[config.mk]
export PLATFORM = asap7
export DESIGN_NAME = pc_select_flat
export DESIGN_NICKNAME = d
export VERILOG_FILES = /design/src/rtl/pc_select_if.sv /design/src/rtl/pc_select.sv /design/src/flat_wrapper.sv
export SDC_FILE = /design/constraint.sdc
export NUM_CORES = 1
export LEC_CHECK = 0
export ABC_AREA = 0
export BUFFER_PORTS_ARGS = -buffer_cell BUFx2_ASAP7_75t_R
export CAP_MARGIN = 20
export CELL_PAD_IN_SITES_DETAIL_PLACEMENT = 1
export CELL_PAD_IN_SITES_GLOBAL_PLACEMENT = 2
export CORE_MARGIN = 1
export CORE_UTILIZATION = 32
export CORNER = TC
export DETAILED_ROUTE_END_ITERATION = 6
export GPL_TIMING_DRIVEN = 0
export HOLD_SLACK_MARGIN = 8.0
export PLACE_DENSITY_LB_ADDON = 0.1
export SYNTH_ARGS = -nofsm -noshare
export SYNTH_HDL_FRONTEND = slang
export SYNTH_SLANG_ARGS = --single-unit
[constraint.sdc]
# times in ps, capacitances in fF
create_clock -name clk -period 1390 [get_ports clk]
set_input_delay 0 -clock clk [delete_from_list [all_inputs] [get_ports clk]]
set_output_delay 0 -clock clk [all_outputs]
set_load 5 [all_outputs]
[src/rtl/pc_select_if.sv]
// rtl/pc_select_if.sv - fetch-side bundle between branch predictor/execute and the next-PC unit
interface pc_select_if #(
  parameter int CNT_W = 16
);
  logic             stall;
  logic [1:0]       pred_taken;
  logic             btb_hit;
  logic [31:0]      btb_target;
  logic             resolve_valid;
  logic [31:0]      resolve_pc;
  logic             resolve_taken;
  logic [31:0]      resolve_target;
  logic [31:0]      pc;
  logic             fetch_valid;
  logic             flush;
  logic             upd_valid;
  logic             upd_taken;
  logic [CNT_W-1:0] br_count;
  logic [CNT_W-1:0] mp_count;

  modport master (
    output stall, pred_taken, btb_hit, btb_target,
    output resolve_valid, resolve_pc, resolve_taken, resolve_target,
    input  pc, fetch_valid, flush, upd_valid, upd_taken, br_count, mp_count
  );

  modport slave (
    input  stall, pred_taken, btb_hit, btb_target,
    input  resolve_valid, resolve_pc, resolve_taken, resolve_target,
    output pc, fetch_valid, flush, upd_valid, upd_taken, br_count, mp_count
  );
endinterface

[src/rtl/pc_select.sv]
// rtl/pc_select.sv - next fetch PC selection with in-order prediction queue and mispredict redirect
module pc_select #(
  parameter logic [31:0] RESET_PC = 32'h0000_0000,
  parameter int          QDEPTH   = 4,
  parameter int          CNT_W    = 16
) (
  input  logic        clk,
  input  logic        reset,
  pc_select_if.slave  bus
);
  localparam int PW = $clog2(QDEPTH);
  localparam logic [PW:0] FULL = (PW+1)'(QDEPTH);

  logic [31:0]      pc_q;
  logic [PW:0]      count;
  logic [PW-1:0]    wr_ptr, rd_ptr;
  logic             flush_q, upd_valid_q, upd_taken_q;
  logic [CNT_W-1:0] br_q, mp_q;

  logic [31:0] q_pc     [QDEPTH];
  logic        q_taken  [QDEPTH];
  logic [31:0] q_target [QDEPTH];

  logic [31:0] pred_next, correct_pc;
  logic        q_full, fire, push, pop, mispredict, pred_tk;

  always_comb begin
    pred_tk    = bus.btb_hit && bus.pred_taken[1];
    pred_next  = pred_tk ? bus.btb_target : pc_q + 32'd4;
    q_full     = (count == FULL);
    fire       = !q_full && !bus.stall;
    push       = fire && bus.btb_hit;
    pop        = bus.resolve_valid && (count != '0) && (q_pc[rd_ptr] == bus.resolve_pc);
    correct_pc = bus.resolve_taken ? bus.resolve_target : bus.resolve_pc + 32'd4;
    mispredict = 1'b0;
    if (pop)
      mispredict = (bus.resolve_taken != q_taken[rd_ptr]) ||
                   (bus.resolve_taken && (bus.resolve_target != q_target[rd_ptr]));
    else if (bus.resolve_valid)
      // A taken branch without a queued prediction was fetched fall-through.
      mispredict = bus.resolve_taken;
  end

  // Entry storage needs no reset; occupancy and pointers alone define validity.
  always_ff @(posedge clk) begin
    if (push && !mispredict) begin
      q_pc[wr_ptr]     <= pc_q;
      q_taken[wr_ptr]  <= pred_tk;
      q_target[wr_ptr] <= pred_next;
    end
  end

  always_ff @(posedge clk or posedge reset) begin
    if (reset) begin
      pc_q        <= RESET_PC;
      count       <= '0;
      wr_ptr      <= '0;
      rd_ptr      <= '0;
      flush_q     <= 1'b0;
      upd_valid_q <= 1'b0;
      upd_taken_q <= 1'b0;
      br_q        <= '0;
      mp_q        <= '0;
    end else begin
      flush_q     <= mispredict;
      upd_valid_q <= bus.resolve_valid;
      upd_taken_q <= bus.resolve_valid && bus.resolve_taken;
      if (bus.resolve_valid && (br_q != '1))
        br_q <= br_q + CNT_W'(1);
      if (mispredict && (mp_q != '1))
        mp_q <= mp_q + CNT_W'(1);
      if (mispredict) begin
        pc_q   <= correct_pc;
        count  <= '0;
        wr_ptr <= '0;
        rd_ptr <= '0;
      end else begin
        if (fire)
          pc_q <= pred_next;
        if (push)
          wr_ptr <= wr_ptr + PW'(1);
        if (pop)
          rd_ptr <= rd_ptr + PW'(1);
        if (push && !pop)
          count <= count + (PW+1)'(1);
        else if (pop && !push)
          count <= count - (PW+1)'(1);
      end
    end
  end

  assign bus.pc          = pc_q;
  assign bus.fetch_valid = !q_full;
  assign bus.flush       = flush_q;
  assign bus.upd_valid   = upd_valid_q;
  assign bus.upd_taken   = upd_taken_q;
  assign bus.br_count    = br_q;
  assign bus.mp_count    = mp_q;
endmodule

[src/flat_wrapper.sv]
// flat-port wrapper written by rule: the top's interface ports become plain ports
module pc_select_flat 
#(
  parameter logic [31:0] RESET_PC = 32'h0000_0000,
  parameter int          QDEPTH   = 4,
  parameter int          CNT_W    = 16
)
  (clk, reset, bus_stall, bus_pred_taken, bus_btb_hit, bus_btb_target, bus_resolve_valid, bus_resolve_pc, bus_resolve_taken, bus_resolve_target, bus_pc, bus_fetch_valid, bus_flush, bus_upd_valid, bus_upd_taken, bus_br_count, bus_mp_count);
  pc_select_if #(.CNT_W(CNT_W)) bus_i ();
  input  logic clk;
  input  logic reset;
  input wire logic [$bits(bus_i.stall)-1:0] bus_stall;
  input wire logic [$bits(bus_i.pred_taken)-1:0] bus_pred_taken;
  input wire logic [$bits(bus_i.btb_hit)-1:0] bus_btb_hit;
  input wire logic [$bits(bus_i.btb_target)-1:0] bus_btb_target;
  input wire logic [$bits(bus_i.resolve_valid)-1:0] bus_resolve_valid;
  input wire logic [$bits(bus_i.resolve_pc)-1:0] bus_resolve_pc;
  input wire logic [$bits(bus_i.resolve_taken)-1:0] bus_resolve_taken;
  input wire logic [$bits(bus_i.resolve_target)-1:0] bus_resolve_target;
  output wire logic [$bits(bus_i.pc)-1:0] bus_pc;
  output wire logic [$bits(bus_i.fetch_valid)-1:0] bus_fetch_valid;
  output wire logic [$bits(bus_i.flush)-1:0] bus_flush;
  output wire logic [$bits(bus_i.upd_valid)-1:0] bus_upd_valid;
  output wire logic [$bits(bus_i.upd_taken)-1:0] bus_upd_taken;
  output wire logic [$bits(bus_i.br_count)-1:0] bus_br_count;
  output wire logic [$bits(bus_i.mp_count)-1:0] bus_mp_count;
  assign bus_i.stall = bus_stall;
  assign bus_i.pred_taken = bus_pred_taken;
  assign bus_i.btb_hit = bus_btb_hit;
  assign bus_i.btb_target = bus_btb_target;
  assign bus_i.resolve_valid = bus_resolve_valid;
  assign bus_i.resolve_pc = bus_resolve_pc;
  assign bus_i.resolve_taken = bus_resolve_taken;
  assign bus_i.resolve_target = bus_resolve_target;
  assign bus_pc = bus_i.pc;
  assign bus_fetch_valid = bus_i.fetch_valid;
  assign bus_flush = bus_i.flush;
  assign bus_upd_valid = bus_i.upd_valid;
  assign bus_upd_taken = bus_i.upd_taken;
  assign bus_br_count = bus_i.br_count;
  assign bus_mp_count = bus_i.mp_count;
  pc_select #(.RESET_PC(RESET_PC), .QDEPTH(QDEPTH), .CNT_W(CNT_W)) u_core (.clk(clk), .reset(reset), .bus(bus_i));
endmodule
Word-level counts from Yosys, hierarchy flattened
Memories as Yosys holds them, arrays and structs flattened.
Cells that the tools add are included.
{ "classes": {"muxes": 15, "n_reduce_logical": 23, "eq_ne": 6, "n_addsub": 8} }
{ "ops": {"columns": ["op", "count"], "rows": [
  ["$mux W32", 4],
  ["$add A32 B3 Y32 const B", 2],
  ["$add A16 B1 Y16 const B", 2],
  ["$eq A32 B32 Y1", 1],
  ["$ne A16 B16 Y1 const B", 2],
  ["$ne A32 B32 Y1", 1],
  ["$logic_and A1 B1 Y1", 12],
  ["$mux W3", 3],
  ["$mux W2", 4],
  ["$reduce_bool A2 Y1", 3],
  ["$reduce_bool A3 Y1", 2],
  ["$logic_not A1 Y1", 5],
  ["$add A2 B1 Y2 const B", 2],
  ["$mux W1", 4],
  ["$add A3 B1 Y3 const B", 1],
  ["$eq A3 B3 Y1 const B", 1],
  ["$sub A3 B1 Y3 const B", 1],
  ["$logic_or A1 B1 Y1", 1],
  ["$ne A1 B1 Y1", 1]
]} }
{ "totals": {"memories": 3, "register_bits": 74, "elab_cells": 64, "mem_bits_rw": 260, "output_inout_bits": 68, "input_bits": 104} }
{ "memory_table": {"columns": ["name", "depth", "width", "rd", "rd_ports_with_merged_regs", "wr", "line_no", "text"], "rows": [
  ["u_core.q_pc", 4, 32, 1, 0, 1, "pc_select.sv:20", "logic [31:0] q_pc [QDEPTH];"],
  ["u_core.q_target", 4, 32, 1, 0, 1, "pc_select.sv:22", "logic [31:0] q_target [QDEPTH];"],
  ["u_core.q_taken", 4, 1, 1, 0, 1, "pc_select.sv:21", "logic q_taken [QDEPTH];"]
]} }

Depth between registers and ports, before layout
Gate-level depths: netlist of run 1.
{ "depth": {"ltp_word": 9, "ltp_mapped": 16, "mapped_depth_nobuf": 11} }

Worst setup path before layout of run 1
Ideal clock, no wire load.
{ "synth_path": {"kind": "register to register", "start": "register u_core.rd_ptr[0]", "end": "register u_core.mp_q[13], in the netlist u_core.bus.mp_count[13]", "setup_slack_ps": 872.2, "setup_time_ps": 28.0, "path_stages_with_launch": 14, "arrival_ps": 489.8, "path_buffers": 3, "period_less_slack_ps": 517.8, "required_ps": 1362.0, "cell_sequence": "DFFASRHQNx1 -> INVx1 -> BUFx2 -> OA211x2 -> OR3x1 -> NAND2x1 -> AND5x1 -> AND5x1 -> AND4x1 -> BUFx2 -> AOI21x1 -> BUFx2 -> OR3x1 -> AOI22x1"} }
{ "synth_between": {"elab_chain_cells": 6, "elab_cells_between_ends": 11, "cone_classes": "eq/ne: 3; mux: 1; reduce/logical: 4; memory: 3"} }
{ "synth_lines": {"columns": ["element", "line_no", "text"], "rows": [
  ["start: declaration", "pc_select.sv:16", "logic [PW-1:0] wr_ptr, rd_ptr;"],
  ["start signal: assignment", "pc_select.sv:83", "rd_ptr <= rd_ptr + PW'(1);"],
  ["$mem_v2 Z4 W32", null, null],
  ["$ne A32 B32 Y1", "pc_select.sv:38", "(bus.resolve_taken && (bus.resolve_target != q_target[rd_ptr]));"],
  ["$logic_and A1 B1 Y1", "pc_select.sv:38", null],
  ["$logic_or A1 B1 Y1", "pc_select.sv:37", "mispredict = (bus.resolve_taken != q_taken[rd_ptr]) ||"],
  ["$mux W1 (*)", "pc_select.sv:36", "if (pop)"],
  ["$logic_and A1 B1 Y1 (*)", "pc_select.sv:70", "if (mispredict && (mp_q != '1))"],
  ["end signal: assignment", "pc_select.sv:71", "mp_q <= mp_q + CNT_W'(1);"],
  ["end: declaration", "pc_select.sv:18", "logic [CNT_W-1:0] br_q, mp_q;"]
]} }
Mark *: on every way between the ends. The rest lies on a longest branch, timed or not.
A chain may end at the register's enable or synchronous reset.

Worst setup path in the final report of run 1
{ "layout_path": {"start": "register u_core.rd_ptr[0]", "end": "register u_core.pc_q[30], in the netlist u_core.bus.pc[30]"} }
{ "layout_between": {"elab_chain_cells": 6, "elab_cells_between_ends": 12, "cone_classes": "eq/ne: 3; mux: 2; reduce/logical: 4; memory: 3"} }
{ "layout_lines": {"columns": ["element", "line_no", "text"], "rows": [
  ["$mem_v2 Z4 W32", null, null],
  ["$ne A32 B32 Y1", "pc_select.sv:38", null],
  ["$logic_and A1 B1 Y1", "pc_select.sv:38", null],
  ["$logic_or A1 B1 Y1", "pc_select.sv:37", null],
  ["$mux W1 (*)", "pc_select.sv:36", null],
  ["$mux W32 / $reduce_bool A2 Y1 (equally long branches)", null, null],
  ["end signal: assignment", "pc_select.sv:73", "pc_q <= correct_pc;"],
  ["end signal: assignment", "pc_select.sv:79", "pc_q <= pred_next;"],
  ["end: declaration", "pc_select.sv:14", "logic [31:0] pc_q;"]
]} }
Marks and branches as above.

==> qor.csv, run 1 <==
stage,metric,value,unit
outcome,status,completed,
sta,final hold vios,0,
clocking,CTS resizes,0,
placed_design,DP Area,295,sq um
drt,DR DRC count,0,
clocking,CTS Buf Count,22,
clocking,Worst-Skew Late Latency,98,ps
pwr,Pleak,0.273,uW
setup_path,CP most frequent cell,BUFx2,
finish,"most common cell after layout, fill and taps aside",BUFx2,
synthesis,"area leader, netlist",DFFHQNx1,
drt,drt first pass iters,4,
finish,design area,322,sq um
finish,"commonest non-fill, non-tap cells in the layout","BUFx2, NAND2x1, OA21x2",
synthesis,Syn. warnings,1,
clocking,Max clock buf depth,3,
sta,Final Max Tran Viols,0,
synthesis,count of state elements after synthesis,334,
sta,RSZ-0062 raised after global routing,no,
floorplanning,Site Rows,107,
job,MaxCap Viol Count,0,
pwr,worst vdd ir,1.19,mV
min_path,Hold WC Path Type,primary input to flop,
drt,Post-Route WL,10700,um
floorplanning,Starting Density,32.3,%
sta,Final min period,715,ps
floorplanning,IO Count,172,
synthesis,Synth Instances,2111,
synthesis,Post-Syn Area,272,sq um
setup_path,maximum single-stage delay on the critical path,87,ps
finish,antenna cells,0,
sta,max_slew headroom,41.1,%
setup_path,largest fanout on the critical path,10,
sta,# setup viols final,0,
finish,Final nets,2726,
drt,drt wl/cell,3.67,um
floorplanning,die footprint,970,sq um
global_routing,global-route wire length before repair,14400,um
clocking,Clock Pin Slew Worst Setup and Hold Paths,17,ps
setup_path,CP Buf/Inv Count,7,
sta,Fmax,1.40,GHz
drt,via count,22600,
placed_design,Port-buffer cells,162,
global_routing,vias in the first global route,20300,
floorplanning,Core Footprint,841,sq um
finish,area grow syn2layout,18.5,%
drt,DRT iter0 DRCs,426,
clocking,CTS Sinks,334,
placed_design,RePlAce Congestion,0.634,
clocking,Max H-tree Level,1,
floorplanning,die height,31.1,um
setup_path,WP data arrival,802,ps
setup_path,crit path launch type,flop,
finish,share of cells above drive strength 1,48.8,%
synthesis,share of the synthesized area in the top cell type,27.9,%
setup_path,"delay-heaviest family, CP",buffers and inverters,
setup_path,crit-path cells,INVx1 -> BUFx2 -> BUFx2 -> AO21x1 -> XNOR2x2 -> AND4x1 -> AND4x2 -> AOI211x1 -> AOI21x1 -> INVx3 -> BUFx6f -> OA211x2 -> BUFx2 -> AO21x1 -> BUFx2,
sta,Setup Skew,10.8,ps
drt,Routed Antenna Nets,0,
synthesis,Synth area leaders,"DFFHQNx1, NAND2x1, DFFASRHQNx1, OA21x2, OA211x2",
sta,final period utilization,51.5,%
pwr,total chip power,1380,uW
setup_path,Required @ worst endpoint,1476,ps
global_routing,largest net degree at the start of global routing,40,
placed_design,dpl hpwl,7930,um
global_routing,All-Layer GR Usage,12.9,%
drt,via/cell ratio,7.78,
setup_path,crit path kind,flop to flop,
setup_path,CP endpoint kind,flop,
floorplanning,Die X,31.1,um
synthesis,sequential area share after synthesis,38.2,%
pwr,Pwr per Cell Area,4290,nW/um^2
sta,Worst Max-Slew Pin Slew,188,ps
synthesis,mean area per synthesized cell,0.129,sq um
global_routing,total global routing overflow,0,
sta,setup TNS,0,ps
synthesis,count of different cell masters after synthesis,40,
setup_path,Critical-path top delay cell,DFFASRHQNx1,
clocking,CTS tree,built,
clocking,root buf cell,BUFx8,
[registers in the layout, summed over array words and instances, names as in the netlist, 2 cells and up]
register / count
u_core.q_target: 128
u_core.q_pc: 128
u_core.count: 3
u_core.bus.pc: 32
u_core.wr_ptr: 2
u_core.q_taken: 4
u_core.rd_ptr: 2
u_core.bus.mp_count: 16
u_core.bus.br_count: 16
[stage by stage]
stage               instances  hold WS, ps  utilization (%)  setup slack (ps)
floorplan                2184        -10.4                -               872
global placement         2614         11.0             35.0               713
detailed placement       2615         10.9             35.1               710
CTS                      2906         8.27             38.3               681
global route             2906         11.6             38.3               660
finish                   2906         14.3             38.3               675
[report_power, final]
part	leakage (uW)	switching, uW	internal, uW	total, uW
sequential	0.0719	90.6	501	592
combinational	0.188	246	309	555
clock	0.0130	110	123	234
[synthesized netlist by cell type, drive strengths merged]
cell       number
NAND3           8
OR4            21
AO22            2
OA21          274
BUF           135
OA211         131
OR5             9
AND5            7
INV           194
OR3            49
NOR3            1
AND2           57
DFFHQN        260
AND4           19
XOR2           25
AOI21          11
OR2           105
TIEHI           1
XNOR2          91
AO211           4
AOI211          4
AND3           56
OAI21          52
AO21          140
NOR2           36
OA31            1
AOI22           4
NAND2         335
OA33            5
DFFASRHQN      74
[layout make-up]
type	count	area, sq um
tie cells	74	3.24
plain buffers	135	11.0
inverters	194	8.56
fillers	5255	519
flip-flops and latches	334	104
multi-input cells	1447	148
clock buffers	36	8.33
clock inverters	4	0.321
well taps	268	7.81
repair buffers	414	30.5
[tightest hold or removal path: stages]
cell	delay, ps
BUFx2	14
BUFx2	17
BUFx2	17
NAND2x1	24
AND3x1	29
OAI21x1	13
AOI21x1	11
[logic make-up (layout without fill, tap and decap cells)]
group / count (synthesis) / count (layout) / share of synthesized area [%]
xor+xnor: 116 / 116 / 6.85
simple gates: 703 / 703 / 23.4
flops: 334 / 334 / 38.2
other cells: 1 / 74 / 0.0161
buf+inv: 329 / 783 / 7.17
compound gates: 628 / 628 / 24.4
[layer usage]
metal  wire (um)  share of wire (%)  up-vias  track usage (%)
M1             -                  -     7995                -
M2          4180                 39    13200             29.2
M3          5360                 50     1222             28.0
M4           826                7.8      222             2.94
M5           293                2.7        0             2.16
M6             0                  0        0                0
M7             0                  0        -                0
[final timing paths]
| check | from | to | slack [ps] | cells after the start |
|---|---|---|---|---|
| max | u_core.rd_ptr[0] | u_core.bus.pc[30] | 675 | 15 |
| min | bus_btb_hit | u_core.count[2] | 14 | 7 |
| max reg2reg | u_core.rd_ptr[0] | u_core.bus.pc[30] | 675 | 15 |
| min reg2reg | u_core.bus.br_count[15] | u_core.bus.br_count[15] | 63 | 1 |
| max in group asynchronous | reset | u_core.rd_ptr[1] | 1269 | 9 |
| min in group asynchronous | reset | u_core.wr_ptr[0] | 33 | 9 |
[timing repair]
action,4_1_cts,5_1_grt
hold endpoints to repair,255,0
setup buffers,0,0
hold buffers,251,0
(Power assumes the default switching activity.)
==> inputs of run 2 (changes only) <==
==> constraint.sdc (replaced) <==
# times in ps, capacitances in fF
create_clock -name clk -period 677 [get_ports clk]
set_input_delay 0 -clock clk [delete_from_list [all_inputs] [get_ports clk]]
set_output_delay 0 -clock clk [all_outputs]
set_load 5 [all_outputs]
==> qor.csv, run 2 (synthesis results as in run 1) <==
stage,metric,value,unit,change
drt,drt first pass iters,4,,unchanged
global_routing,All-Layer GR Usage,12.9,%,about the same
setup_path,Critical-path top delay cell,DFFASRHQNx1,,unchanged
clocking,CTS Sinks,334,,unchanged
setup_path,crit path kind,flop to flop,,unchanged
sta,PnR worst setup slack,15.2,ps,was 675 ps
drt,M4 WL,813,um,was 826 um
clocking,CTS tree,built,,unchanged
pwr,Pleak,0.273,uW,about the same
setup_path,r2r worst-path depth,15,,unchanged
setup_path,crit-path cells,INVx2 -> BUFx2 -> BUFx2 -> NAND3x1 -> AND4x1 -> AND4x1 -> AND5x1 -> AND4x1 -> BUFx2 -> AOI21x1 -> INVx3 -> BUFx6f -> BUFx3 -> AO21x1 -> BUFx2,,was INVx1 -> BUFx2 -> BUFx2 -> AO21x1 -> XNOR2x2 -> AND4x1 -> AND4x2 -> AOI211x1 -> AOI21x1 -> INVx3 -> BUFx6f -> OA211x2 -> BUFx2 -> AO21x1 -> BUFx2
min_path,Hold WC Path Type,primary input to flop,,unchanged
job,MaxCap Viol Count,0,,unchanged
drt,Routed Antenna Nets,0,,unchanged
finish,"commonest non-fill, non-tap cells in the layout","BUFx2, NAND2x1, OA21x2",,unchanged
drt,drt wl/cell,3.68,um,was 3.67 um
setup_path,CP endpoint kind,flop,,unchanged
outcome,status,completed,,unchanged
setup_path,crit path capture,u_core.bus.pc[25],,was u_core.bus.pc[30]
floorplanning,die height,31.1,um,unchanged
placed_design,Placed Cells incl. Taps,2615,,unchanged
global_routing,total global routing overflow,0,,unchanged
clocking,Clock Pin Slew Worst Setup and Hold Paths,18,ps,was 17 ps
floorplanning,Core Footprint,841,sq um,unchanged
sta,Worst Max-Slew Pin Slew,190,ps,was 188 ps
setup_path,Required @ worst endpoint,751,ps,was 1476 ps
placed_design,DP Area,295,sq um,unchanged
finish,area of the multi-input gates,148,sq um,unchanged
finish,final std cells w/o fill,2902,,was 2906
placed_design,dpl hpwl,7930,um,unchanged
floorplanning,die footprint,970,sq um,unchanged
sta,# setup viols final,0,,unchanged
drt,M2 WL,4180,um,about the same
finish,area grow syn2layout,18.4,%,was 18.5%
finish,Storage cell area,104,sq um,unchanged
setup_path,worst r2r dst,u_core.bus.pc[25],,was u_core.bus.pc[30]
drt,via count,22700,,was 22600
clocking,CTS Buf Count,22,,unchanged
sta,max_slew headroom,40.7,%,was 41.1%
finish,fill count,5264,,was 5255
sta,Fmax,1.51,GHz,was 1.40 GHz
drt,M3 WL,5370,um,was 5360 um
setup_path,R2R setup slack,15,ps,was 675 ps
finish,Final nets,2722,,was 2726
sta,final hold slack,12.0,ps,was 14.3 ps
clocking,Max clock buf depth,3,,unchanged
drt,DRT iter0 DRCs,451,,was 426
setup_path,crit path launch type,flop,,unchanged
setup_path,maximum single-stage delay on the critical path,88,ps,was 87 ps
floorplanning,IO Count,172,,unchanged
clocking,Worst-Skew Late Latency,98,ps,about the same
sta,RSZ-0062 raised after global routing,no,,unchanged
setup_path,Setup crit start,u_core.rd_ptr[0],,unchanged
pwr,P_sw,916,uW,was 447 uW
sta,Final Max Tran Viols,0,,unchanged
sta,Final min period,662,ps,was 715 ps
sta,final hold vios,0,,unchanged
clocking,root buf cell,BUFx8,,unchanged
pwr,Int Power,1910,uW,was 934 uW
finish,antenna cells,0,,unchanged
pwr,Pwr per Cell Area,8800,nW/um^2,was 4290 nW/um^2
setup_path,largest fanout on the critical path,10,,unchanged
setup_path,CP most frequent cell,BUFx2,,unchanged
pwr,worst vdd ir,2.44,mV,was 1.19 mV
sta,setup TNS,0,ps,unchanged
setup_path,WP data arrival,736,ps,was 802 ps
sta,Setup Skew,11.3,ps,was 10.8 ps
setup_path,Worst R2R Start,u_core.rd_ptr[0],,unchanged
global_routing,largest net degree at the start of global routing,40,,unchanged
global_routing,global-route wire length before repair,14400,um,about the same
pwr,combinational share of power,40.1,%,was 40.2%
sta,final period utilization,97.7,%,was 51.5%
clocking,Max H-tree Level,1,,unchanged
drt,via/cell ratio,7.83,,was 7.78
floorplanning,Starting Density,32.3,%,unchanged
drt,Post-Route WL,10700,um,about the same
placed_design,RePlAce Congestion,0.634,,unchanged
pwr,sw frac,32.4,%,about the same
global_routing,vias in the first global route,20300,,about the same
placed_design,Port-buffer cells,162,,unchanged
finish,design area,322,sq um,about the same
floorplanning,Die X,31.1,um,unchanged
floorplanning,Site Rows,107,,unchanged
finish,"most common cell after layout, fill and taps aside",BUFx2,,unchanged
finish,share of cells above drive strength 1,48.7,%,was 48.8%
pwr,Clk pwr share,17.0,%,was 16.9%
drt,DR DRC count,0,,unchanged
pwr,sequential power share,42.9,%,about the same
placed_design,Post-Place Worst Slack,-2.86,ps,was 710 ps
-- run 2: changes by cell type in the layout (fill, tap and decap cells not counted) --
| cell | change |
|---|---|
| BUFx2 | -5 |
| INVx2 | +1 |
| INVx1 | -1 |
| BUFx6f | +1 |
-- run 2: power groups by stage --
| stage | combinational [uW] | sequential [uW] | clock (uW) |
|---|---|---|---|
| finish | 1140 | 1220 | 480 |
| global route | 1190 | 1230 | 501 |
| CTS | 1130 | 1220 | 484 |
| detailed placement | 1090 | 1230 | 0 |
| global placement | 1090 | 1230 | 0 |
| floorplan | 928 | 1210 | 0 |
-- run 2: cell type report --
type                       count  area share [%]
multi-input combinational   1447            46.1
sequential                   334            32.3
timing repair buffer         410            9.42
buffer                       135            3.41
inverter                     194            2.66
clock buffer                  36            2.59
tap                          268            2.43
tie                           74            1.01
clock inverter                 4          0.0997
-- run 2: stage by stage --
| step | power [uW] | utilization [%] |
|---|---|---|
| 3_5_place_dp | 2330 | 35.1 |
| 3_3_place_gp | 2320 | 35.0 |
| 2_1_floorplan | 2140 | - |
| 6_report | 2830 | 38.3 |
| 4_1_cts | 2830 | 38.3 |
| 5_1_grt | 2920 | 38.3 |
-- run 2: how the worst min path moves through the flow --
| stage | cells past startpoint | slack [ps] | endpoint | start |
|---|---|---|---|---|
| finish | 6 | 12 | u_core.bus.pc[28] | bus_resolve_pc[28] |
| global route | 6 | 11 | u_core.bus.pc[6] | bus_resolve_target[6] |
| CTS | 6 | 8 | u_core.bus.pc[6] | bus_resolve_target[6] |
| detailed placement | 1 | 11 | u_core.bus.upd_valid | bus_resolve_valid |
| global placement | 1 | 11 | u_core.bus.upd_valid | bus_resolve_valid |
| floorplan | 0 | -10 | u_core.bus.upd_valid | bus_resolve_valid |
-- run 2: repair_timing --
item,CTS,global route
endpoints found under the setup margin,40,100
hold buffers,246,0
pin swaps,0,0
setup buffers,1,0
cloned,0,0
hold endpoints to repair,255,0
resized for setup,0,1
-- run 2: metal layers --
| metal | track usage, % | part of all wire (%) |
|---|---|---|
| M7 | 0 | 0.0094 |
| M6 | 0 | 0.028 |
| M4 | 2.86 | 7.6 |
| M5 | 2.12 | 2.8 |
| M2 | 29.3 | 39 |
| M3 | 28.1 | 50 |
-- run 2: worst max-delay path: cells and delay by family (launching register included) --
family	cells	cell delay [ps]
AND/OR/NAND/NOR	5	172
AO/OA/AOI/OAI	2	58
buffers and inverters	8	295
flip-flops	1	88
==> inputs of run 3 (changes only) <==
--- a/config.mk
+++ b/config.mk
@@ -13,6 +13,7 @@
 export CORE_MARGIN = 1
 export CORE_UTILIZATION = 32
 export CORNER = TC
+export CTS_BUF_LIST = BUFx8_ASAP7_75t_R
 export DETAILED_ROUTE_END_ITERATION = 6
 export GPL_TIMING_DRIVEN = 0
 export HOLD_SLACK_MARGIN = 8.0
==> constraint.sdc (replaced) <==
# times in ps, capacitances in fF
create_clock -name clk -period 540 [get_ports clk]
set_input_delay 0 -clock clk [delete_from_list [all_inputs] [get_ports clk]]
set_output_delay 0 -clock clk [all_outputs]
set_load 5 [all_outputs]
==> qor.csv, run 3 (synthesis results as in run 1) <==
stage,metric,value,unit,change
outcome,status,finished with violations,,was completed
outcome,failing checks,negative setup slack,,
global_routing,All-Layer GR Usage,13.1,%,was 12.9%
drt,via count,23000,,was 22700
setup_path,"delay-heaviest family, CP",buffers and inverters,,unchanged
global_routing,global-route wire length before repair,14600,um,was 14400 um
floorplanning,die footprint,970,sq um,unchanged
placed_design,Post-Place Worst Slack,-140,ps,was -2.86 ps
sta,RSZ-0062 raised after global routing,yes,,was no
finish,final std cells w/o fill,2956,,was 2902
placed_design,Port-buffer cells,162,,unchanged
floorplanning,Starting Density,32.3,%,unchanged
global_routing,largest net degree at the start of global routing,40,,unchanged
finish,design area,337,sq um,was 322 sq um
min_path,Hold WC Path Type,primary input to flop,,unchanged
drt,drt wl/cell,3.70,um,was 3.68 um
finish,"most common cell after layout, fill and taps aside",BUFx2,,unchanged
clocking,CTS Sinks,334,,unchanged
clocking,Max H-tree Level,2,,was 1
setup_path,WP data arrival,629,ps,was 736 ps
sta,Final min period,554,ps,was 662 ps
finish,antenna cells,0,,unchanged
pwr,Clk pwr share,18.2,%,was 17.0%
setup_path,Required @ worst endpoint,615,ps,was 751 ps
sta,final period utilization,103,%,was 97.7%
job,MaxCap Viol Count,0,,unchanged
setup_path,crit path kind,flop to flop,,unchanged
placed_design,RePlAce Congestion,0.634,,unchanged
drt,Post-Route WL,10900,um,was 10700 um
setup_path,CP most frequent cell,BUFx12f,,was BUFx2
clocking,root buf cell,BUFx8,,unchanged
sta,final hold slack,14.5,ps,was 12.0 ps
sta,final hold vios,0,,unchanged
clocking,Worst-Skew Late Latency,89,ps,was 98 ps
sta,max_slew headroom,40.3,%,was 40.7%
sta,Worst Max-Slew Pin Slew,191,ps,was 190 ps
finish,area grow syn2layout,24.1,%,was 18.4%
pwr,Pleak,0.312,uW,was 0.273 uW
floorplanning,Die X,31.1,um,unchanged
setup_path,Setup crit start,u_core.rd_ptr[1],,was u_core.rd_ptr[0]
placed_design,Placed Cells incl. Taps,2615,,unchanged
floorplanning,IO Count,172,,unchanged
finish,share of cells above drive strength 1,50.0,%,was 48.7%
clocking,Clock Pin Slew Worst Setup and Hold Paths,16,ps,was 18 ps
drt,drt first pass iters,6,,was 4
drt,Routed Antenna Nets,0,,unchanged
placed_design,dpl hpwl,7930,um,unchanged
clocking,Max clock buf depth,3,,unchanged
min_path,worst min-delay path startpoint,bus_resolve_pc[1],,was bus_resolve_pc[28]
floorplanning,Core Footprint,841,sq um,unchanged
setup_path,Worst R2R Start,u_core.rd_ptr[1],,was u_core.rd_ptr[0]
sta,Setup Skew,7.11,ps,was 11.3 ps
drt,via/cell ratio,7.77,,was 7.83
sta,Final Max Tran Viols,0,,unchanged
pwr,Int Power,2480,uW,was 1910 uW
sta,setup TNS,-2017,ps,was 0 ps
drt,DR DRC count,0,,unchanged
pwr,combinational share of power,39.9,%,was 40.1%
global_routing,total global routing overflow,0,,unchanged
setup_path,CP Buf/Inv Count,8,,unchanged
placed_design,DP Area,295,sq um,unchanged
drt,DRT iter0 DRCs,365,,was 451
sta,# setup viols final,244,,was 0
finish,"commonest non-fill, non-tap cells in the layout","BUFx2, NAND2x1, OA21x2",,unchanged
clocking,CTS Buf Count,46,,was 22
pwr,worst vdd ir,2.92,mV,was 2.44 mV
pwr,P_sw,1180,uW,was 916 uW
pwr,sequential power share,41.9,%,was 42.9%
pwr,Pwr per Cell Area,10800,nW/um^2,was 8800 nW/um^2
floorplanning,die height,31.1,um,unchanged
clocking,CTS tree,built,,unchanged
setup_path,crit-path cells,BUFx6f -> BUFx12f -> BUFx12f -> BUFx12f -> OA211x2 -> OAI21x1 -> AND4x1 -> AND4x1 -> AND4x2 -> AOI211x1 -> BUFx6f -> AOI21x1 -> INVx3 -> NOR2x2 -> BUFx6f -> BUFx12f -> OA21x2,,was INVx2 -> BUFx2 -> BUFx2 -> NAND3x1 -> AND4x1 -> AND4x1 -> AND5x1 -> AND4x1 -> BUFx2 -> AOI21x1 -> INVx3 -> BUFx6f -> BUFx3 -> AO21x1 -> BUFx2
setup_path,Critical-path top delay cell,DFFASRHQNx1,,unchanged
pwr,sw frac,32.2,%,was 32.4%
setup_path,maximum single-stage delay on the critical path,60,ps,was 88 ps
sta,PnR worst setup slack,-14.2,ps,was 15.2 ps
setup_path,CP endpoint kind,flop,,unchanged
finish,Final nets,2758,,was 2722
floorplanning,Site Rows,107,,unchanged
sta,Fmax,1.80,GHz,was 1.51 GHz
global_routing,vias in the first global route,20600,,was 20300
setup_path,crit path launch type,flop,,unchanged
setup_path,largest fanout on the critical path,6,,was 10
## run 3: worst min-delay path, stage by stage
cell	delay (ps)
BUFx2	15
BUFx2	22
BUFx2	23
AO21x1	20
BUFx2	17
AO21x1	19
## run 3: per-stage QoR
stage / power, uW / util, %
after floorplan: 2690 / -
after global placement: 2910 / 35.0
after detailed placement: 2920 / 35.1
after CTS: 3620 / 39.4
after global routing: 3770 / 40.1
final: 3660 / 40.1
## run 3: power by group through the flow
| stage | logic (uW) | registers [uW] | clock network (uW) |
|---|---|---|---|
| 2_1_floorplan | 1160 | 1520 | 0 |
| 3_3_place_gp | 1360 | 1540 | 0 |
| 3_5_place_dp | 1370 | 1550 | 0 |
| 4_1_cts | 1430 | 1530 | 669 |
| 5_1_grt | 1520 | 1550 | 698 |
| 6_report | 1460 | 1530 | 666 |
## run 3: final timing paths
check / to / slack, ps / cells after the start
worst max-delay path: u_core.q_target[3][9] / -14 / 17
max in group asynchronous: u_core.bus.br_count[9] / 429 / 8
min in group asynchronous: u_core.count[0] / 24 / 8
worst min-delay path: u_core.bus.pc[1] / 14 / 6
worst max register to register: u_core.q_target[3][9] / -14 / 17
worst min register to register: u_core.bus.br_count[15] / 63 / 1
## run 3: per-layer routing
layer / track usage (%) / share of wire (%) / wire length [um] / vias up
M1: - / - / - / 8076
M2: 29.3 / 39 / 4220 / 13400
M3: 28.3 / 50 / 5490 / 1297
M4: 3.34 / 8.2 / 891 / 244
M5: 2.55 / 2.9 / 322 / 0
M6: 0 / 0 / 0 / 0
M7: 0 / 0 / 0 / -
## run 3: cell type report
type / instances / area (sq um)
tie cells: 74 / 3.24
plain buffers: 134 / 18.9
fillers: 5274 / 504
clock inverters: 24 / 1.21
clock buffers: 58 / 10.1
flip-flops and latches: 334 / 104
repair buffers: 423 / 33.7
well taps: 268 / 7.81
inverters: 194 / 8.62
multi-input cells: 1447 / 150
## run 3: repair_timing
item | CTS | global route
resized for setup | 188 | 83
setup buffers | 21 | 2
endpoints found under the hold margin | 229 | 0
hold buffers | 221 | 0
pin swaps | 6 | 8
cloned | 6 | 10
endpoints found under the setup margin | 316 | 302
